--- config.mk ---
export PLATFORM = asap7
export DESIGN_NAME = controller
export DESIGN_NICKNAME = d
export VERILOG_FILES = /design/src/rtl/controller.sv
export SDC_FILE = /design/constraint.sdc
export NUM_CORES = 1
export LEC_CHECK = 0
export BUFFER_PORTS_ARGS = -buffer_cell BUFx4_ASAP7_75t_R
export CORE_AREA = 1.5 1.5 5.6 5.8
export CORNER = BC
export CTS_CLUSTER_DIAMETER = 10
export DETAILED_ROUTE_END_ITERATION = 8
export DIE_AREA = 0 0 7.1 7.3
export PLACE_DENSITY = 0.78
export REMOVE_ABC_BUFFERS = 1
export SLEW_MARGIN = 20
export SYNTH_ARGS = -nofsm -noshare
export SYNTH_HDL_FRONTEND = slang
export SYNTH_SLANG_ARGS = --single-unit
--- constraint.sdc ---
# times in ps, capacitances in fF
create_clock -name clk -period 320 [get_ports clk]
set_clock_uncertainty 15 [all_clocks]
set_input_delay 16 -clock clk [delete_from_list [all_inputs] [get_ports clk]]
set_output_delay 16 -clock clk [all_outputs]
set_load 0.5 [all_outputs]
--- src/rtl/controller.sv ---
// -----------------------------------------------------------------------------
// controller
//   Main control decoder for the single-cycle MIPS datapath. OpCode (and Funct
//   for R-type) are decoded combinationally, then registered, so the datapath
//   sees the steering signals one clock after the instruction fields arrive.
//
// Ports
//   clk      in   1  system clock, rising edge
//   rst      in   1  synchronous active-high reset, clears every output
//   OpCode   in   6  instruction[31:26]
//   Funct    in   6  instruction[5:0], only looked at for OpCode 6'h00
//   J        out  1  unconditional jump select
//   B        out  1  beq branch enable
//   RegDst   out  1  1: write rd, 0: write rt
//   RegWr    out  1  register file write enable
//   ALUSrc   out  1  1: operand B is sign-extended imm, 0: rt
//   MemWr    out  1  data memory write enable
//   Mem2Reg  out  1  1: writeback from memory, 0: from ALU
//   ALUCtr   out  4  AND=0000 OR=0001 ADD=0010 SUB=0110 SLT=0111
//   Illegal  out  1  unsupported opcode, or unsupported funct under R-type
// -----------------------------------------------------------------------------
module controller (
  input  logic       clk,
  input  logic       rst,
  input  logic [5:0] OpCode,
  input  logic [5:0] Funct,
  output logic       J,
  output logic       B,
  output logic       RegDst,
  output logic       RegWr,
  output logic       ALUSrc,
  output logic       MemWr,
  output logic       Mem2Reg,
  output logic [3:0] ALUCtr,
  output logic       Illegal
);

  // Opcodes
  localparam logic [5:0] OP_RTYPE = 6'h00;
  localparam logic [5:0] OP_LW    = 6'h23;
  localparam logic [5:0] OP_SW    = 6'h2b;
  localparam logic [5:0] OP_BEQ   = 6'h04;
  localparam logic [5:0] OP_J     = 6'h02;

  // R-type function codes
  localparam logic [5:0] FN_ADD = 6'h20;
  localparam logic [5:0] FN_SUB = 6'h22;
  localparam logic [5:0] FN_AND = 6'h24;
  localparam logic [5:0] FN_OR  = 6'h25;
  localparam logic [5:0] FN_SLT = 6'h2a;

  // ALU operation codes
  localparam logic [3:0] ALU_AND = 4'b0000;
  localparam logic [3:0] ALU_OR  = 4'b0001;
  localparam logic [3:0] ALU_ADD = 4'b0010;
  localparam logic [3:0] ALU_SUB = 4'b0110;
  localparam logic [3:0] ALU_SLT = 4'b0111;

  typedef struct packed {
    logic       j;
    logic       b;
    logic       reg_dst;
    logic       reg_wr;
    logic       alu_src;
    logic       mem_wr;
    logic       mem2reg;
    logic [3:0] alu_ctr;
    logic       illegal;
  } ctrl_t;

  ctrl_t      ctrl_d, ctrl_q;
  logic [3:0] r_alu;
  logic       r_ok;

  // R-type funct decode, kept separate so the opcode case stays a flat table.
  always_comb begin
    r_ok  = 1'b1;
    r_alu = ALU_ADD;
    case (Funct)
      FN_ADD:  r_alu = ALU_ADD;
      FN_SUB:  r_alu = ALU_SUB;
      FN_AND:  r_alu = ALU_AND;
      FN_OR:   r_alu = ALU_OR;
      FN_SLT:  r_alu = ALU_SLT;
      default: r_ok  = 1'b0;
    endcase
  end

  // Main decode. The default is the illegal encoding: every enable low and
  // ALUCtr=ADD, so an unknown instruction can never write state.
  always_comb begin
    ctrl_d         = '0;
    ctrl_d.alu_ctr = ALU_ADD;
    ctrl_d.illegal = 1'b1;
    case (OpCode)
      OP_RTYPE: begin
        // An unsupported funct falls back to the illegal encoding above.
        if (r_ok) begin
          ctrl_d.reg_dst = 1'b1;
          ctrl_d.reg_wr  = 1'b1;
          ctrl_d.alu_ctr = r_alu;
          ctrl_d.illegal = 1'b0;
        end
      end
      OP_LW: begin
        ctrl_d.reg_wr  = 1'b1;
        ctrl_d.alu_src = 1'b1;
        ctrl_d.mem2reg = 1'b1;
        ctrl_d.illegal = 1'b0;
      end
      OP_SW: begin
        ctrl_d.alu_src = 1'b1;
        ctrl_d.mem_wr  = 1'b1;
        ctrl_d.illegal = 1'b0;
      end
      OP_BEQ: begin
        ctrl_d.b       = 1'b1;
        ctrl_d.alu_ctr = ALU_SUB;
        ctrl_d.illegal = 1'b0;
      end
      OP_J: begin
        ctrl_d.j       = 1'b1;
        ctrl_d.illegal = 1'b0;
      end
      default: ;
    endcase
  end

  // Reset clears everything, including ALUCtr, and wins over decode.
  always_ff @(posedge clk) begin
    if (rst) ctrl_q <= '0;
    else     ctrl_q <= ctrl_d;
  end

  assign J       = ctrl_q.j;
  assign B       = ctrl_q.b;
  assign RegDst  = ctrl_q.reg_dst;
  assign RegWr   = ctrl_q.reg_wr;
  assign ALUSrc  = ctrl_q.alu_src;
  assign MemWr   = ctrl_q.mem_wr;
  assign Mem2Reg = ctrl_q.mem2reg;
  assign ALUCtr  = ctrl_q.alu_ctr;
  assign Illegal = ctrl_q.illegal;

endmodule

==> impl_metrics.toml, run 1 <==
[placed_design]
dp_cells = 113
hpwl_microns = 114
numPortBuffers = 24
place_congestion = 0.507
place_ws_ps = 141

[timing]
slew_headroom_pct = 91.6
fin_tns_setup_ps = 0
fmax_mhz = 6490
worstMarginPinSlew_ps = 26.8
fin_crit_sh_pct = 48.1
slew_viol_final = 0
finalSetupViolCount = 0
layout_min_cycle_time_ps = 154
setup_slack_ps = 166
hold_violations = 0
rsz0062_at_grt = "false"

[grt]
grt_max_degree = 7
grt-ovfl-total = 0
grt_usage_pct = 3.29
grt_pass1_wl_microns = 213
grt_pass1_vias = 583

[clocking]
postCtsSetupBuffers = 0
clkSinkCount = 11
clk_pin_slew_ps = 15
h-tree-depth = 1
holdBufCountCts = 6
tritoncts = "done"
cts_buffers = 3
cts-root-buf = "BUFx2"
post_cts_resized = 0
clockBufferDepth = 2

[critical_path]
end_kind = "flop"
start_kind = "input port"
worstPathRequired_ps = 324
critical_path_arrival_ps = 158
worstPathMaxFanout = 3
critPathKind = "in -> reg"

[route]
route.m4.wl_microns = 10
wl_m3_microns = 54
wl_m2_microns = 44
vias = 549
wl_per_cell_microns = 1.01
drt-initial-drc-count = 1
drc = 0
vias_per_cell = 4.46
first_pass_iters = 2
antenna_left = 0
wl_microns = 124

[logic_synthesis]
async_flop_share_pct = 0
ys_ff_latch = 11
ys_seq_area_share_pct = 44.2
synth.most_common_cell = "INVx1"
synth_area_sq_um = 7.26
yosysTopAreaCell = "DFFHQNx1"
yosysWarnings = 1
synthFlopType = "DFFHQNx1"
synth_common_cells = "INVx1 (19), DFFHQNx1 (11), NOR2x1 (4)"
synth_top_area_share_pct = 44.2
synth.distinct_cells = 21
synth_cells = 60
synth_area_leaders = "DFFHQNx1 (44%), INVx1 (11%), NOR2x1 (4.8%)"
postSynthAreaPerCell_sq_um = 0.121

[floorplan]
pin_count = 26
start_util_pct = 44.3
row_count = 15
die_w_microns = 7.10
dieHeight_microns = 7.30
coreArea_sq_um = 16.4
dieArea_sq_um = 51.8

[final_layout]
syn_to_final_growth_pct = 54.8
n_antenna_cell = 0
fillerInstances = 86
nNetsFinal = 108
drive_gt1_share_pct = 47.3
stdcell_count = 123

[min_path]
hold_path_end = "J"
whs_path_depth = 3
hold_class = "in -> reg"
hp-start = "OpCode[0]"

[run_status]
outcome = "completed"

[power]
cellPowerDensity_mw_per_mm2 = 9000
leakagePower_uw = 0.00682
peakVddDrop_v = 0.00280

[flow_run]
drv_cap = 0
==> cells by family (layout without fill, tap and decap cells) <==
logic type,count (synthesis),in the layout,synth area share (%)
simple gates,23,23,33.9
buf+inv,20,53,12.4
flops,11,11,44.2
compound gates,5,5,8.84
other cells,1,1,0.602
==> stage by stage <==
step | utilization [%] | power (uW) | hold slack (ps) | cell area [sq um]
3_3_place_gp | 64.1 | 68.8 | 16.3 | 10.5
5_1_grt | 68.5 | 104 | 0.541 | 11.2
3_5_place_dp | 64.1 | 68.9 | 16.2 | 10.5
2_1_floorplan | - | 59.4 | -4.27 | 7.19
4_1_cts | 68.5 | 101 | 0.281 | 11.2
6_report | 68.5 | 101 | 0.298 | 11.2
==> worst max-delay path by stage <==
stage,depth (start not counted),end,slack (ps),start
2_1_floorplan,4,Illegal,163,OpCode[4]
3_3_place_gp,5,Illegal,143,OpCode[5]
3_5_place_dp,5,Illegal,141,OpCode[4]
4_1_cts,6,ALUCtr[2],166,OpCode[5]
5_1_grt,6,ALUCtr[2],164,OpCode[5]
6_report,6,ALUCtr[2],166,OpCode[5]
==> power by group <==
| group | leakage (uW) | switching (uW) | total [uW] | internal, uW |
|---|---|---|---|---|
| registers | 0.00179 | 0.202 | 52.5 | 52.3 |
| logic | 0.00486 | 6.36 | 16.0 | 9.65 |
| clock network | 0.000174 | 16.1 | 32.6 | 16.6 |
| total | 0.00682 | 22.6 | 101 | 78.5 |
==> flip-flops by register name (all words and copies together), names as in the netlist <==
signal,flops
J,1
RegDst,1
ALUSrc,1
Illegal,1
ALUCtr,3
MemWr,1
B,1
RegWr,1
Mem2Reg,1
==> metal layers <==
| layer | GRT usage, % | part of all wire [%] |
|---|---|---|
| M5 | 3.31 | 11 |
| M7 | 0 | 0 |
| M2 | 5.70 | 35 |
| M6 | 0 | 0 |
| M4 | 1.38 | 8.1 |
| M3 | 5.99 | 44 |
==> worst max-delay path, cell delays in order <==
cell     delay (ps)
BUFx4            17
OR4x1            31
OR5x1            39
OR4x2            32
BUFx2            15
AOI21x1           8
==> cell usage in the layout (no fill, tap or decap) <==
cell type	n
AND2x2	2
AND3x1	2
AND4x2	1
AND5x2	1
AO22x1	1
AOI211x1	1
AOI21x1	2
BUFx2	10
BUFx4	24
DFFHQNx1	11
INVx1	19
NAND2x1	3
NOR2x1	4
OA21x2	1
OR2x2	1
OR3x1	1
OR3x2	1
OR3x4	2
OR4x1	2
OR4x2	1
OR5x1	2
TIELOx1	1
==> area by class of cell <==
class	instances	area, sq um	area share (%)
clock buffer	4	0.292	2.59
inverter	19	0.831	7.39
multi-input combinational	28	3.11	27.6
sequential	11	3.21	28.5
tap	30	0.875	7.78
tie	1	0.0437	0.389
timing repair buffer	30	2.89	25.7
Note: power is estimated with default switching activity, not from simulation.
==> run 2, diff against run 1 <==
ABC_AREA = 1   (was default)
CORE_AREA = default   (was 1.5 1.5 5.6 5.8)
CORE_MARGIN = 1.5   (was default)
CORE_UTILIZATION = 45   (was default)
DIE_AREA = default   (was 0 0 7.1 7.3)
clock period = 130 ps   (was 320 ps; I/O delays follow)
==> impl_metrics.toml, run 2 <==
[floorplan]
start_util_pct = 49.3
die_w_microns = 7.69
dieHeight_microns = 7.69
coreArea_sq_um = 20.1
row_count = 16
dieArea_sq_um = 59.1
pin_count = 26

[logic_synthesis]
async_flop_share_pct = 0
synth.most_common_cell = "INVx1"
synth_area_sq_um = 9.89
synth_comb_area_leader = "simple AND/OR/NAND/NOR gates"
synth_top_area_share_pct = 32.4
yosysWarnings = 1
postSynthAreaPerCell_sq_um = 0.114
synth_area_leaders = "DFFHQNx1 (32%), NOR2x1 (12%), NAND2x1 (8.8%)"
synth_xor_area_share_pct = 0
synthSimpleGateAreaFrac_pct = 42.9
synth_compound_area_share_pct = 9.29
synth.distinct_cells = 23
ys_seq_area_share_pct = 32.4
synth_fa_ha_area_share_pct = 0
ys_ff_latch = 11
synth_common_cells = "INVx1 (18), NOR2x1 (14), DFFHQNx1 (11)"
yosysTopAreaCell = "DFFHQNx1"
synth_cells = 87
synthFlopType = "DFFHQNx1"

[timing]
slew_viol_final = 0
slew_headroom_pct = 89.9
fmax_mhz = 8340
layout_min_cycle_time_ps = 120
worstMarginPinSlew_ps = 32.4
hold_violations = 0
finalSetupViolCount = 0
fin_tns_setup_ps = 0
rsz0062_at_grt = "false"
setup_slack_ps = 10.1
fin_crit_sh_pct = 92.3

[power]
p_comb_share_pct = 22.5
cellPowerDensity_mw_per_mm2 = 19000
leakagePower_uw = 0.00882
internal_power_uw = 200
p_sw_uw = 73.7
pwr-share-seq_pct = 47.3
clock_power_share_pct = 30.2
power.share.switching_pct = 27.0
peakVddDrop_v = 0.00702

[route]
first_pass_iters = 2
drc = 0
vias = 723
wl_microns = 154
vias_per_cell = 4.55
route.m4.wl_microns = 15
wl_m2_microns = 57
drt-initial-drc-count = 6
wl_per_cell_microns = 0.969
wl_m3_microns = 67
antenna_left = 0

[clocking]
h-tree-depth = 1
clockBufferDepth = 2
clk_pin_slew_ps = 15
cts-root-buf = "BUFx2"
tritoncts = "done"
clkSinkCount = 11
cts_buffers = 3

[final_layout]
fin_area_sq_um = 14.4
drive_gt1_share_pct = 46.5
layout_commonest_cell = "BUFx4"
largest_register_ffs = 3
post-route-util_pct = 71.7
nNetsFinal = 142
syn_to_final_growth_pct = 45.6
n_antenna_cell = 0
mostFrequentLayoutCells = "BUFx4 (24), INVx1 (18), BUFx2 (16), NOR2x1 (14), DFFHQNx1 (11)"

[critical_path]
critPathKind = "in -> reg"
start_kind = "input port"
worstPathMaxFanout = 4
worstPathRequired_ps = 136
end_kind = "flop"
critical_path_arrival_ps = 126

[grt]
use_m2_pct = 6.95
grt_usage_pct = 3.79
grt-ovfl-total = 0
grt_pass1_wl_microns = 289
grt_max_degree = 7
use_m4_pct = 1.55
busiest_layer = "M3"
use_m3_pct = 7.26
grt_pass1_vias = 745

[placed_design]
place_congestion = 0.475
place_ws_ps = 0.761
dpl_cell_area_sq_um = 13.2
hpwl_microns = 144
numPortBuffers = 24

[min_path]
hold_class = "in -> reg"

[run_status]
outcome = "completed"

[flow_run]
drv_cap = 0
-- run 2: metal layers --
metal / vias up / share of wire [%]
M5: 0 / 8.4
M7: - / 0
M3: 37 / 44
M6: 0 / 0
M1: 329 / -
M4: 12 / 9.7
M2: 345 / 37
-- run 2: worst paths after layout --
path              startpoint        end  slack (ps)  depth (start not counted)
setup / recovery         rst  ALUCtr[0]          10                          9
hold / removal     OpCode[0]     ALUSrc           2                          5
-- run 2: timing repair --
item,4_1_cts,5_1_grt
hold buffers,12,0
resized for setup,0,0
setup buffers,0,0
endpoints found under the hold margin,11,0
-- run 2: power by group through the flow --
stage	registers, uW	logic, uW	clock network [uW]
5_1_grt	129	64.3	89.5
6_report	129	61.5	82.6
4_1_cts	129	61.7	82.8
3_5_place_dp	134	55.5	0
3_3_place_gp	134	55.1	0
2_1_floorplan	133	26.1	0
-- run 2: cell families after synthesis --
logic type | after synthesis
simple gates | 40
compound gates | 8
other cells | 1
flops | 11
buf+inv | 27
-- run 2: layout make-up --
| type | count | area [sq um] |
|---|---|---|
| clock buffers | 4 | 0.292 |
| tie cells | 1 | 0.0437 |
| fillers | 102 | 5.67 |
| multi-input cells | 48 | 5.16 |
| well taps | 32 | 0.933 |
| repair buffers | 38 | 3.50 |
| inverters | 25 | 1.25 |
| flip-flops and latches | 11 | 3.21 |
-- run 2: metrics by stage --
| step | hold slack [ps] | instances | power (uW) |
|---|---|---|---|
| 2_1_floorplan | -13.8 | 85 | 160 |
| 3_3_place_gp | 15.2 | 143 | 189 |
| 6_report | 1.79 | 159 | 273 |
| 3_5_place_dp | 15.3 | 143 | 189 |
| 4_1_cts | 1.40 | 159 | 274 |
| 5_1_grt | 1.98 | 159 | 283 |
-- run 2: worst max-delay path, cell delays in order --
cell    delay (ps)
BUFx2           11
BUFx2           12
BUFx4           18
BUFx2           16
INVx4            6
AND4x1          24
INVx1            7
AO21x1          17
NOR2x1           7
